<file path="config.mk">
export PLATFORM = ihp-sg13g2
export DESIGN_NAME = hx8357_controller
export DESIGN_NICKNAME = d
export VERILOG_FILES = /design/src/rtl/hx8357_pkg.sv /design/src/rtl/hx8357_delay_counter.sv /design/src/rtl/hx8357_controller.sv
export SDC_FILE = /design/constraint.sdc
export NUM_CORES = 1
export LEC_CHECK = 0
export BUFFER_PORTS_ARGS = -buffer_cell sg13g2_buf_2
export CORE_AREA = 20 20 108 111
export CTS_CLUSTER_DIAMETER = 40
export DETAILED_ROUTE_END_ITERATION = 12
export DIE_AREA = 0 0 128 131
export MAX_ROUTING_LAYER = Metal4
export PLACE_DENSITY = 0.73
export RECOVER_POWER = 50
export SLEW_MARGIN = 20
export SYNTH_ARGS = -nofsm -noshare
export SYNTH_HDL_FRONTEND = slang
export SYNTH_SLANG_ARGS = --single-unit
export TNS_END_PERCENT = 10
</file>
<file path="constraint.sdc">
create_clock -name clk -period 1.6 [get_ports clk]
set_input_delay 0.16 -clock clk [delete_from_list [all_inputs] [get_ports clk]]
set_output_delay 0.16 -clock clk [all_outputs]
set_load 0.02 [all_outputs]
</file>
<file path="src/rtl/hx8357_pkg.sv">
// Shared types and constants for the HX8357 8080-style write-only bus driver.
package hx8357_pkg;

    typedef enum logic [2:0] {
        RES_LOW,
        RES_WAIT,
        IDLE,
        REQ,
        SETUP,
        WR_LOW,
        WR_HIGH,
        DONE
    } state_e;

    localparam int DEF_RESX_LOW_CYCLES  = 250;
    localparam int DEF_RESX_WAIT_CYCLES = 125000;
    localparam int DEF_WR_LOW_CYCLES    = 1;
    localparam int DEF_WR_HIGH_CYCLES   = 1;

    localparam logic DC_CMD  = 1'b0;
    localparam logic DC_DATA = 1'b1;

    function automatic int max4(input int a, input int b, input int c, input int d);
        int m;
        m = a;
        if (b > m) m = b;
        if (c > m) m = c;
        if (d > m) m = d;
        return m;
    endfunction

endpackage

</file>
<file path="src/rtl/hx8357_delay_counter.sv">
// Loadable down-counter with zero flag, shared by the reset and strobe phases.
module hx8357_delay_counter #(
    parameter int W = 8
) (
    input  logic         clk,
    input  logic         load_i,
    input  logic [W-1:0] load_val_i,
    output logic         zero_o
);

    logic [W-1:0] cnt_q;

    // Load has priority; otherwise count down and park at zero.
    always_ff @(posedge clk) begin
        if (load_i) begin
            cnt_q <= load_val_i;
        end else if (cnt_q != '0) begin
            cnt_q <= cnt_q - {{(W-1){1'b0}}, 1'b1};
        end else begin
            cnt_q <= cnt_q;
        end
    end

    assign zero_o = (cnt_q == '0);

endmodule

</file>
<file path="src/rtl/hx8357_controller.sv">
// HX8357 write-only 8080 bus driver: panel reset sequence, then timed
// command/data write cycles with a supply_data / transmission_cmpl handshake.
module hx8357_controller
    import hx8357_pkg::*;
#(
    parameter int RESX_LOW_CYCLES  = DEF_RESX_LOW_CYCLES,
    parameter int RESX_WAIT_CYCLES = DEF_RESX_WAIT_CYCLES,
    parameter int WR_LOW_CYCLES    = DEF_WR_LOW_CYCLES,
    parameter int WR_HIGH_CYCLES   = DEF_WR_HIGH_CYCLES
) (
    input  logic        clk,
    input  logic        nres,
    input  logic [15:0] data_in,
    input  logic        cmd,
    input  logic        data,
    output logic        supply_data,
    output logic        transmission_cmpl,
    output logic        CSx,
    output logic        RESx,
    output logic        DCx,
    output logic        WRx,
    output logic        RDx,
    output logic [15:0] Data
);

    localparam int MAXP  = max4(RESX_LOW_CYCLES, RESX_WAIT_CYCLES, WR_LOW_CYCLES, WR_HIGH_CYCLES);
    localparam int CNT_W = (MAXP > 1) ? $clog2(MAXP) : 1;

    // Counter holds phase length minus one so that zero marks the last cycle.
    localparam logic [CNT_W-1:0] RL_LOAD = CNT_W'(RESX_LOW_CYCLES - 1);
    localparam logic [CNT_W-1:0] RW_LOAD = CNT_W'(RESX_WAIT_CYCLES - 1);
    localparam logic [CNT_W-1:0] WL_LOAD = CNT_W'(WR_LOW_CYCLES - 1);
    localparam logic [CNT_W-1:0] WH_LOAD = CNT_W'(WR_HIGH_CYCLES - 1);

    state_e            state_q;
    logic              type_q;
    logic              csx_q, resx_q, dcx_q, wrx_q, rdx_q, sd_q, tc_q;
    logic [15:0]       data_q;
    logic              load_s;
    logic [CNT_W-1:0]  load_val_s;
    logic              zero_s;

    hx8357_delay_counter #(.W(CNT_W)) u_delay (
        .clk        (clk),
        .load_i     (load_s),
        .load_val_i (load_val_s),
        .zero_o     (zero_s)
    );

    // Counter load requests at each timed-phase entry.
    always_comb begin
        load_s     = 1'b0;
        load_val_s = '0;
        if (nres) begin
            load_s     = 1'b1;
            load_val_s = RL_LOAD;
        end else begin
            case (state_q)
                RES_LOW: begin
                    load_s     = zero_s;
                    load_val_s = RW_LOAD;
                end
                SETUP: begin
                    load_s     = 1'b1;
                    load_val_s = WL_LOAD;
                end
                WR_LOW: begin
                    load_s     = zero_s;
                    load_val_s = WH_LOAD;
                end
                default: begin
                    load_s     = 1'b0;
                    load_val_s = '0;
                end
            endcase
        end
    end

    // Main sequencer; every output is registered here.
    always_ff @(posedge clk) begin
        rdx_q <= 1'b1;
        if (nres) begin
            state_q <= RES_LOW;
            type_q  <= DC_DATA;
            csx_q   <= 1'b1;
            resx_q  <= 1'b0;
            dcx_q   <= 1'b1;
            wrx_q   <= 1'b1;
            data_q  <= 16'h0000;
            sd_q    <= 1'b0;
            tc_q    <= 1'b0;
        end else begin
            case (state_q)
                RES_LOW: begin
                    if (zero_s) begin
                        state_q <= RES_WAIT;
                        resx_q  <= 1'b1;
                    end
                end
                RES_WAIT: begin
                    if (zero_s) state_q <= IDLE;
                end
                IDLE, DONE: begin
                    tc_q <= 1'b0;
                    if (cmd) begin
                        state_q <= REQ;
                        type_q  <= DC_CMD;
                        sd_q    <= 1'b1;
                    end else if (data) begin
                        state_q <= REQ;
                        type_q  <= DC_DATA;
                        sd_q    <= 1'b1;
                    end else begin
                        state_q <= IDLE;
                        csx_q   <= 1'b1;
                    end
                end
                REQ: begin
                    state_q <= SETUP;
                    sd_q    <= 1'b0;
                    csx_q   <= 1'b0;
                    dcx_q   <= type_q;
                end
                SETUP: begin
                    state_q <= WR_LOW;
                    data_q  <= data_in;
                    wrx_q   <= 1'b0;
                end
                WR_LOW: begin
                    if (zero_s) begin
                        state_q <= WR_HIGH;
                        wrx_q   <= 1'b1;
                    end
                end
                WR_HIGH: begin
                    if (zero_s) begin
                        state_q <= DONE;
                        tc_q    <= 1'b1;
                    end
                end
                default: begin
                    state_q <= RES_LOW;
                    resx_q  <= 1'b0;
                end
            endcase
        end
    end

    assign supply_data       = sd_q;
    assign transmission_cmpl = tc_q;
    assign CSx               = csx_q;
    assign RESx              = resx_q;
    assign DCx               = dcx_q;
    assign WRx               = wrx_q;
    assign RDx               = rdx_q;
    assign Data              = data_q;

endmodule

</file>
==> PnR_summary.wiki, run 1 <==
{| class="wikitable"
! Metric !! Value
|-
| Fraction of layout cells with a size suffix above 1 || 10.6%
|-
| Average wire per cell in the routed design || 20.0 um
|-
| Area enclosed by the die boundary || 16800 um^2
|-
| GRT Total Usage || 7.94%
|-
| Horizontal extent of the die || 128 um
|-
| Net count of the finished layout || 339
|-
| Setup-violating endpoint count in the final report || 0
|-
| CTS Hold Buffers Added || 0
|-
| Placed cells || 308
|-
| Kind of critical path || reg2reg
|-
| Placement row count || 23
|-
| Die H || 131 um
|-
| Hold Violations, Final || 0
|-
| Capturing element type of the critical path || register
|-
| Count of buffers added by post-CTS timing repair for setup || 0
|-
| Maximum clock path buffer count || 2
|-
| Maximum vdd ir drop || 5.15 mV
|-
| Number of input and output port buffers inserted || 41
|-
| MaxCap Viol Count || 0
|-
| Reg-to-reg endpoint || u_delay.cnt_q[16]
|-
| Startpoint of the most critical hold path || data_in[14]
|-
| Placer Congestion || 0.673
|-
| Clock skew after layout || 6.25 ps
|-
| Required time reported for the critical path endpoint || 1700 ps
|-
| Post-Synthesis Cell Area || 3740 um^2
|-
| Upper clock frequency limit || 753 MHz
|-
| Number of warnings reported in the yosys synthesis log || 1
|-
| Top FF cell, synth || dfrbpq_1
|-
| Sequential Area || 2110 um^2
|-
| Pin count of the biggest net entering global routing || 9
|-
| Detailed-router iteration count before antenna repair || 4
|-
| Number of max-fanout violations in the final report || 0
|-
| Post-synthesis sequential element count || 43
|-
| CTS sink count || 43
|-
| Cell chosen for the clock root || buf_4
|-
| Hold depth || 3
|-
| Reg2reg setup slack || 270 ps
|-
| Outcome || complete, no violations
|-
| Worst-case setup margin in the final layout || 272 ps
|-
| Total wire length || 6430 um
|-
| Cell depth of the worst flop-to-flop path || 5
|-
| CORE AREA || 7640 um^2
|-
| Register area share after synthesis || 56.4%
|-
| Number of antenna cells inserted || 0
|-
| Post-cts repair resize count || 0
|-
| Vias after detailed routing || 1671
|-
| Gate count after technology mapping || 222
|-
| First-pass GRT wire length || 10600 um
|-
| Num CTS Buffers || 9
|-
| Worst R2R Start || u_delay.cnt_q[0]
|-
| Final global-route overflow total || 0
|-
| Io pins || 43
|-
| Critical path cell sequence || nor4_2, nand3_1, nor3_2, or3_2, a21oi_1
|-
| Area growth syn-to-layout || 22.0%
|-
| Well Taps || 0
|-
| Detail Placement HPWL || 5110 um
|-
| Number of remaining DRC errors || 0
|-
| Worst min-delay path class || in2reg
|-
| Mean area per synthesized cell || 16.8 um^2
|-
| Via-to-Cell Ratio || 5.19
|-
| Final Critical Period || 1330 ps
|-
| Final standard cell count with taps included and fillers excluded || 322
|-
| Number of pins with negative max-slew slack in the final report || 0
|-
| Worst-Margin Slew || 285 ps
|-
| Power density over the cells || 429 nW/um^2
|-
| Launching element type of the critical path || register
|-
| Arrival time of the worst setup path || 1430 ps
|-
| Worst min-delay path endpoint || Data[14]
|-
| Total chip power || 1.95 mW
|-
| Post-route fraction of the period consumed by the critical path || 83.0%
|-
| Reported leakage power || 207 nW
|-
| Worst slack at placement || 303 ps
|-
| TritonCTS clock tree || built
|-
| Remaining max-slew budget at the tightest pin || 88.6%
|-
| Antenna violations before repair || 0
|-
| Initial core utilization || 48.9%
|-
| Detailed Route Iter0 Violations || 56
|-
| Core occupancy in the finished layout || 59.7%
|-
| Filler Cell Count || 424
|-
| Residual antenna-violating net count after detailed routing || 0
|-
| Setup repair after global routing missed its margin || no
|-
| Via count of the first global-routing pass || 1800
|-
| Largest stage delay, worst path || 330 ps
|-
| Worst-path cell with the longest stage delay || nand3_1
|-
| Post-synth cell types || 30
|-
| Total area of multi-input combinational cells || 1510 um^2
|-
| Source-to-sink clock delay at the later pin of the worst-skew pair || 230 ps
|-
| Final sum of negative setup slack || 0 ps
|-
| Htree depth || 3
|-
| Clock Pin Slew Worst Setup and Hold Paths || 40 ps
|-
| Maximum fanout encountered on the critical timing path || 6
|}
==> placed cells by master (no fill, tap or decap), types with 9 or more instances in the layout <==
cell type	count
a21oi_1	25
buf_1	32
buf_2	20
buf_4	10
dfrbpq_1	43
inv_1	11
o21ai_1	9
tiehi	44
nor2_1	20
nand2_1	46
==> report_power, final <==
| part | internal (mW) | switching, mW |
|---|---|---|
| logic | 0.0245 | 0.0347 |
| registers | 1.43 | 0.00759 |
| clock network | 0.216 | 0.238 |
==> final cells by class <==
class / count / area share [%]
clock inverters: 5 / 0.597
inverters: 6 / 0.717
multi-input cells: 162 / 33.2
repair buffers: 53 / 9.39
flip-flops and latches: 43 / 46.2
tie cells: 44 / 7.01
clock buffers: 9 / 2.87
==> logic make-up (layout without fill, tap and decap cells) <==
kind of cell,Yosys count,after routing,share of synthesized area [%]
compound gates,43,43,11.4
simple gates,108,108,24.6
mux,2,2,0.971
flops,43,43,56.4
other cells,1,44,0.194
buf+inv,16,73,2.91
xor+xnor,9,9,3.50
==> layer usage <==
metal / part of all wire [%] / routed length [um] / track usage, %
Metal5: 0 / 0 / -
Metal4: 1.4 / 89 / 0
Metal3: 49 / 3160 / 10.1
Metal2: 49 / 3180 / 13.2
==> worst max-delay path by stage <==
stage | depth (start not counted) | endpoint | start
final | 5 | u_delay.cnt_q[16] | u_delay.cnt_q[0]
after global routing | 5 | u_delay.cnt_q[7] | u_delay.cnt_q[0]
after CTS | 5 | u_delay.cnt_q[16] | u_delay.cnt_q[0]
after detailed placement | 5 | u_delay.cnt_q[16] | u_delay.cnt_q[0]
after global placement | 5 | u_delay.cnt_q[3] | u_delay.cnt_q[0]
after floorplan | 5 | u_delay.cnt_q[16] | u_delay.cnt_q[0]
==> metrics by stage <==
| stage | instance area (um^2) | hold slack (ps) |
|---|---|---|
| final | 4560 | 101 |
| after global routing | 4560 | 77.5 |
| after CTS | 4600 | 89.6 |
| after detailed placement | 4440 | 289 |
| after global placement | 4440 | 283 |
| after floorplan | 4050 | 266 |
==> critical path, delay by kind of cell (launching register included) <==
kind	cells	cell delay [ps]
AOI/OAI and AO/OA	1	70
and+or+nand+nor	4	910
DFF	1	220
==> cell usage after synthesis (3+ instances only) <==
cell	count	area share, %
nand3_1	8	1.9
nand2_1	46	8.9
nor2_1	20	3.9
nor3_1	7	1.7
xnor2_1	5	1.9
and3_1	3	1.0
and2_1	4	0.97
a21oi_1	25	6.1
xor2_1	4	1.6
nor4_1	3	0.87
o21ai_1	9	2.2
buf_1	8	1.6
nand2b_1	4	0.97
nor2b_1	3	0.73
a21o_1	7	2.4
dfrbpq_1	43	56
inv_1	6	0.87
==> flip-flops by register name (all words and copies together), names as in the netlist <==
signal and count:
CSx 1, Data 16, state_q 3, u_delay.cnt_q 17, supply_data 1, WRx 1
type_q 1, DCx 1, transmission_cmpl 1, RESx 1
(Power assumes the default switching activity.)
==> run 2, diff against run 1 <==
Clock period 1.6 ns to 1.4 ns, I/O delays scaled along.
==> PnR_summary.wiki, run 2 (synthesized netlist as in run 1, its figures left out) <==
{| class="wikitable"
! Metric !! Value
|-
| Num CTS Buffers || 9 (unchanged)
|-
| Max FFs per register || 17 (unchanged)
|-
| Kind of critical path || reg2reg (unchanged)
|-
| First-pass GRT wire length || 10800 um (was 10600 um)
|-
| Horizontal extent of the die || 128 um (unchanged)
|-
| CTS Hold Buffers Added || 0 (unchanged)
|-
| Total wire length || 6590 um (was 6430 um)
|-
| Largest stage delay, worst path || 270 ps (was 330 ps)
|-
| Biggest register || u_delay.cnt_q (unchanged)
|-
| Pin count of the biggest net entering global routing || 9 (unchanged)
|-
| Capturing element type of the critical path || register (unchanged)
|-
| Required time reported for the critical path endpoint || 1490 ps (was 1700 ps)
|-
| Upper clock frequency limit || 781 MHz (was 753 MHz)
|-
| Maximum vdd ir drop || 3.02 mV (was 5.15 mV)
|-
| Via-to-Cell Ratio || 5.17 (was 5.19)
|-
| Clock Pin Slew Worst Setup and Hold Paths || 40 ps (about the same)
|-
| Residual antenna-violating net count after detailed routing || 0 (unchanged)
|-
| Fraction of layout cells with a size suffix above 1 || 10.2% (was 10.6%)
|-
| Detailed Route Iter0 Violations || 54 (was 56)
|-
| Remaining max-slew budget at the tightest pin || 88.9% (was 88.6%)
|-
| Io pins || 43 (unchanged)
|-
| Number of pins with negative max-slew slack in the final report || 0 (unchanged)
|-
| Crit path buf inv count || 1 (was 0)
|-
| Number of remaining DRC errors || 0 (unchanged)
|-
| Maximum clock path buffer count || 2 (unchanged)
|-
| Setup repair after global routing missed its margin || no (unchanged)
|-
| Detailed-router iteration count before antenna repair || 4 (unchanged)
|-
| Well Taps || 0 (unchanged)
|-
| Number of input and output port buffers inserted || 41 (unchanged)
|-
| Reported leakage power || 208 nW (was 207 nW)
|-
| Final sum of negative setup slack || 0 ps (unchanged)
|-
| Count of buffers added by post-CTS timing repair for setup || 0 (unchanged)
|-
| Maximum fanout encountered on the critical timing path || 6 (unchanged)
|-
| Worst min-delay path class || in2reg (unchanged)
|-
| Average wire per cell in the routed design || 20.4 um (was 20.0 um)
|-
| Source-to-sink clock delay at the later pin of the worst-skew pair || 230 ps (about the same)
|-
| Final Critical Period || 1280 ps (was 1330 ps)
|-
| Launching element type of the critical path || register (unchanged)
|-
| Critical path cell sequence || nor4_2, nand3_1, buf_1, nor3_2, a21oi_1, o21ai_1 (was nor4_2, nand3_1, nor3_2, or3_2, a21oi_1)
|-
| Hold depth || 3 (unchanged)
|-
| Die H || 131 um (unchanged)
|-
| Clock skew after layout || 6.19 ps (was 6.25 ps)
|-
| Worst-path cell with the longest stage delay || nor4_2 (was nand3_1)
|-
| Power density over the cells || 488 nW/um^2 (was 429 nW/um^2)
|-
| Antenna violations before repair || 0 (unchanged)
|-
| Final global-route overflow total || 0 (unchanged)
|-
| Worst min-delay path endpoint || Data[13] (was Data[14])
|-
| Number of antenna cells inserted || 0 (unchanged)
|-
| Most common library cell in the layout ignoring fill and taps || nand2_1 (unchanged)
|-
| Commonest cells after routing, fill and taps aside || 46 x nand2_1, 44 x tiehi, 43 x dfrbpq_1, 34 x buf_1, 25 x a21oi_1 (was 46 x nand2_1, 44 x tiehi, 43 x dfrbpq_1, 32 x buf_1, 25 x a21oi_1)
|-
| Area growth syn-to-layout || 22.4% (was 22.0%)
|-
| Minimum hold slack || 81.9 ps (was 101 ps)
|-
| CORE AREA || 7640 um^2 (unchanged)
|-
| Hold Violations, Final || 0 (unchanged)
|-
| Area enclosed by the die boundary || 16800 um^2 (unchanged)
|-
| Worst R2R Start || u_delay.cnt_q[0] (unchanged)
|-
| Total chip power || 2.23 mW (was 1.95 mW)
|-
| Reg2reg setup slack || 120 ps (was 270 ps)
|-
| Net count of the finished layout || 340 (was 339)
|-
| Startpoint of the most critical hold path || data_in[13] (was data_in[14])
|-
| Core occupancy in the finished layout || 59.9% (was 59.7%)
|-
| Detail Placement HPWL || 5230 um (was 5110 um)
|-
| Worst-Margin Slew || 279 ps (was 285 ps)
|-
| Filler Cell Count || 432 (was 424)
|-
| Placement row count || 23 (unchanged)
|-
| Setup-violating endpoint count in the final report || 0 (unchanged)
|-
| GRT Total Usage || 8.02% (was 7.94%)
|-
| TritonCTS clock tree || built (unchanged)
|-
| Initial core utilization || 48.9% (unchanged)
|-
| Vias after detailed routing || 1669 (was 1671)
|-
| MaxCap Viol Count || 0 (unchanged)
|-
| CTS sink count || 43 (unchanged)
|-
| Placer Congestion || 0.675 (was 0.673)
|-
| Cell depth of the worst flop-to-flop path || 6 (was 5)
|-
| Post-cts repair resize count || 0 (unchanged)
|-
| Outcome || complete, no violations (unchanged)
|-
| Htree depth || 3 (unchanged)
|-
| Largest delay contributor family on the critical path || simple AND/OR/NAND/NOR gates (unchanged)
|-
| Post-route fraction of the period consumed by the critical path || 91.5% (was 83.0%)
|-
| Via count of the first global-routing pass || 1788 (was 1800)
|-
| Cell chosen for the clock root || buf_4 (unchanged)
|-
| Number of max-fanout violations in the final report || 0 (unchanged)
|-
| Reg-to-reg endpoint || WRx (was u_delay.cnt_q[16])
|-
| Arrival time of the worst setup path || 1370 ps (was 1430 ps)
|}
[run 2: how the worst max path moves through the flow]
stage,from,to,slack (ps),cells past startpoint
5_1_grt,u_delay.cnt_q[0],WRx,4,6
2_1_floorplan,u_delay.cnt_q[0],u_delay.cnt_q[16],260,5
6_report,u_delay.cnt_q[0],WRx,120,6
4_1_cts,u_delay.cnt_q[0],WRx,120,6
3_3_place_gp,u_delay.cnt_q[0],WRx,200,6
3_5_place_dp,u_delay.cnt_q[0],WRx,150,6
[run 2: layer usage]
metal   GRT usage, %  wire length [um]  up-vias
Metal1             -                 -      937
Metal2          13.7              3360      706
Metal3          9.83              3080       26
Metal4        0.0819               147        0
Metal5             -                 0        -
[run 2: tightest hold or removal path: stages]
cell and delay, ps:
buf_2 60, nand2_1 30, a21oi_1 40
[run 2: layout make-up]
cell class              count  area (um^2)  area share (%)
clock buffers               9          131            2.86
clock inverters             5         27.2           0.595
inverters                   6         32.7           0.714
multi-input cells         162         1510            33.1
flip-flops and latches     43         2110            46.1
tie cells                  44          319            6.98
repair buffers             54          443            9.68
[run 2: power breakdown]
part	total [mW]	switching (mW)	internal [mW]
combinational	0.0678	0.0397	0.0280
clock	0.519	0.272	0.247
sequential	1.65	0.00917	1.64
total	2.23	0.321	1.91
[run 2: metrics by stage]
step	cells	cell area (um^2)	setup WS [ps]
finish	323	4570	119
global route	323	4570	4.46
CTS	323	4610	121
detailed placement	309	4460	153
global placement	309	4460	202
floorplan	265	4050	262
==> run 3, diff against run 2 <==
--- a/config.mk
+++ b/config.mk
@@ -9,4 +9,5 @@
 export CORE_AREA = 20 20 108 111
 export CTS_CLUSTER_DIAMETER = 40
+export CTS_CLUSTER_SIZE = 7
 export DETAILED_ROUTE_END_ITERATION = 12
 export DIE_AREA = 0 0 128 131
==> constraint.sdc (replaced) <==
create_clock -name clk -period 1.4 [get_ports clk]
set_input_delay 0.07 -clock clk [delete_from_list [all_inputs] [get_ports clk]]
set_output_delay 0.07 -clock clk [all_outputs]
set_load 0.02 [all_outputs]
==> PnR_summary.wiki, run 3 (synthesized netlist as in run 1, its figures left out) <==
{| class="wikitable"
! Metric !! Value
|-
| Final global-route overflow total || 0 (unchanged)
|-
| Number of remaining DRC errors || 0 (unchanged)
|-
| Remaining max-slew budget at the tightest pin || 88.9% (about the same)
|-
| P_sw || 0.325 mW (was 0.321 mW)
|-
| Worst min-delay path class || in2reg (unchanged)
|-
| Arrival time of the worst setup path || 1360 ps (was 1370 ps)
|-
| Htree depth || 3 (unchanged)
|-
| Placed cells || 309 (unchanged)
|-
| Die H || 131 um (unchanged)
|-
| Required time reported for the critical path endpoint || 1490 ps (about the same)
|-
| Residual antenna-violating net count after detailed routing || 0 (unchanged)
|-
| Average wire per cell in the routed design || 20.5 um (was 20.4 um)
|-
| Number of antenna cells inserted || 0 (unchanged)
|-
| TritonCTS clock tree || built (unchanged)
|-
| Clock skew after layout || 9.02 ps (was 6.19 ps)
|-
| Maximum vdd ir drop || 4.38 mV (was 3.02 mV)
|-
| First-pass GRT wire length || 10400 um (was 10800 um)
|-
| Worst-Margin Slew || 279 ps (about the same)
|-
| Num CTS Buffers || 9 (unchanged)
|-
| Number of max-fanout violations in the final report || 0 (unchanged)
|-
| Via count of the first global-routing pass || 1757 (was 1788)
|-
| Power density over the cells || 480 nW/um^2 (was 488 nW/um^2)
|-
| Worst slack at placement || 163 ps (was 153 ps)
|-
| Detail Placement HPWL || 5170 um (was 5230 um)
|-
| Cell internal power dissipation || 1.92 mW (was 1.91 mW)
|-
| Outcome || complete, no violations (unchanged)
|-
| Horizontal extent of the die || 128 um (unchanged)
|-
| Kind of critical path || reg2reg (unchanged)
|-
| Upper clock frequency limit || 790 MHz (was 781 MHz)
|-
| Count of buffers added by post-CTS timing repair for setup || 0 (unchanged)
|-
| Commonest cells after routing, fill and taps aside || 46 x nand2_1, 44 x tiehi, 43 x dfrbpq_1, 33 x buf_1, 25 x a21oi_1 (was 46 x nand2_1, 44 x tiehi, 43 x dfrbpq_1, 34 x buf_1, 25 x a21oi_1)
|-
| Detailed-router iteration count before antenna repair || 5 (was 4)
|-
| Antenna violations before repair || 0 (unchanged)
|-
| Well Taps || 0 (unchanged)
|-
| Startpoint of the worst setup timing path || u_delay.cnt_q[0] (unchanged)
|-
| Via-to-Cell Ratio || 5.25 (was 5.17)
|-
| Placement row count || 23 (unchanged)
|-
| Capturing element type of the critical path || register (unchanged)
|-
| Setup-violating endpoint count in the final report || 0 (unchanged)
|-
| Most common library cell in the layout ignoring fill and taps || nand2_1 (unchanged)
|-
| Post-route fraction of the period consumed by the critical path || 90.4% (was 91.5%)
|-
| Total area of multi-input combinational cells || 1510 um^2 (unchanged)
|-
| MaxCap Viol Count || 0 (unchanged)
|-
| Comb pwr share || 3.5% (was 3.0%)
|-
| CTS sink count || 43 (unchanged)
|-
| Total wire length || 6760 um (was 6590 um)
|-
| Placer Congestion || 0.675 (about the same)
|-
| Final standard cell count with taps included and fillers excluded || 330 (was 323)
|-
| Detailed Route Iter0 Violations || 71 (was 54)
|-
| Setup repair after global routing missed its margin || no (unchanged)
|-
| Hold Violations, Final || 0 (unchanged)
|-
| Number of pins with negative max-slew slack in the final report || 0 (unchanged)
|-
| Vias after detailed routing || 1732 (was 1669)
|-
| Sequential fraction of design power || 73.2% (was 73.7%)
|-
| Worst R2R Start || u_delay.cnt_q[0] (unchanged)
|-
| Final Critical Period || 1270 ps (was 1280 ps)
|-
| Number of input and output port buffers inserted || 41 (unchanged)
|-
| Area growth syn-to-layout || 25.5% (was 22.4%)
|-
| Cell chosen for the clock root || buf_4 (unchanged)
|-
| Maximum clock path buffer count || 2 (unchanged)
|-
| Startpoint of the most critical hold path || data_in[1] (was data_in[13])
|-
| Biggest register || u_delay.cnt_q (unchanged)
|-
| Launching element type of the critical path || register (unchanged)
|-
| Reported leakage power || 204 nW (was 208 nW)
|-
| Clk pwr share || 23.3% (was 23.2%)
|-
| Initial core utilization || 48.9% (unchanged)
|-
| Share of total power consumed by net switching || 14.5% (was 14.4%)
|-
| Worst-case setup margin in the final layout || 134 ps (was 119 ps)
|-
| Sequential Area || 2110 um^2 (unchanged)
|-
| Net count of the finished layout || 347 (was 340)
|-
| Total chip power || 2.25 mW (was 2.23 mW)
|-
| CORE AREA || 7640 um^2 (unchanged)
|-
| GRT Total Usage || 7.71% (was 8.02%)
|-
| Area enclosed by the die boundary || 16800 um^2 (unchanged)
|-
| Clock Pin Slew Worst Setup and Hold Paths || 50 ps (was 40 ps)
|-
| Io pins || 43 (unchanged)
|-
| Filler Cell Count || 421 (was 432)
|-
| Fraction of layout cells with a size suffix above 1 || 10.3% (was 10.2%)
|-
| Pin count of the biggest net entering global routing || 9 (unchanged)
|-
| Maximum fanout encountered on the critical timing path || 6 (unchanged)
|-
| Final sum of negative setup slack || 0 ps (unchanged)
|-
| Max FFs per register || 17 (unchanged)
|-
| Source-to-sink clock delay at the later pin of the worst-skew pair || 230 ps (about the same)
|}
-- run 3: worst paths after layout --
kind	depth (start not counted)	end	slack, ps
worst max register to register	6	WRx	130
worst min register to register	2	RESx	290
worst min-delay path	3	Data[1]	20
worst max-delay path	6	WRx	130
-- run 3: layout make-up --
class,count,share of cell area (%)
Timing Repair Buffer,61,11.9
Clock buffer,9,2.79
Multi-Input combinational cell,162,32.3
Clock inverter,5,0.580
Tie cell,44,6.81
Inverter,6,0.697
Sequential cell,43,44.9
-- run 3: metrics by stage --
stage	instance area (um^2)	util, %	hold slack, ps
after detailed placement	4460	58.4	244
after floorplan	4050	-	176
after global routing	4690	61.4	3.16
final	4690	61.4	16.9
after global placement	4460	58.4	240
after CTS	4630	60.6	1.04
-- run 3: per-layer routing --
layer   track usage, %  part of all wire, %  wire, um
Metal3            9.18                   46      3080
Metal4               0                  2.1       141
Metal5               -                    0         0
Metal2            13.6                   52      3540
-- run 3: timing repair --
item                       4_1_cts  5_1_grt
hold endpoints to repair         1        6
setup endpoints to repair        0        0
hold buffers                     1        6
gates resized for setup          0        0
-- run 3: critical path: stages (launching register included) --
cell and delay (ps):
dfrbpq_1 220, nor4_2 270, nand3_1 120, buf_1 160, nor3_2 160, a21oi_1 100, o21ai_1 90
-- run 3: power by group through the flow --
stage / logic, mW / clock network, mW / registers, mW
floorplan: 0.0395 / 0 / 1.67
global placement: 0.0641 / 0 / 1.67
detailed placement: 0.0647 / 0 / 1.67
CTS: 0.0667 / 0.543 / 1.65
global route: 0.0883 / 0.599 / 1.64
finish: 0.0792 / 0.523 / 1.65
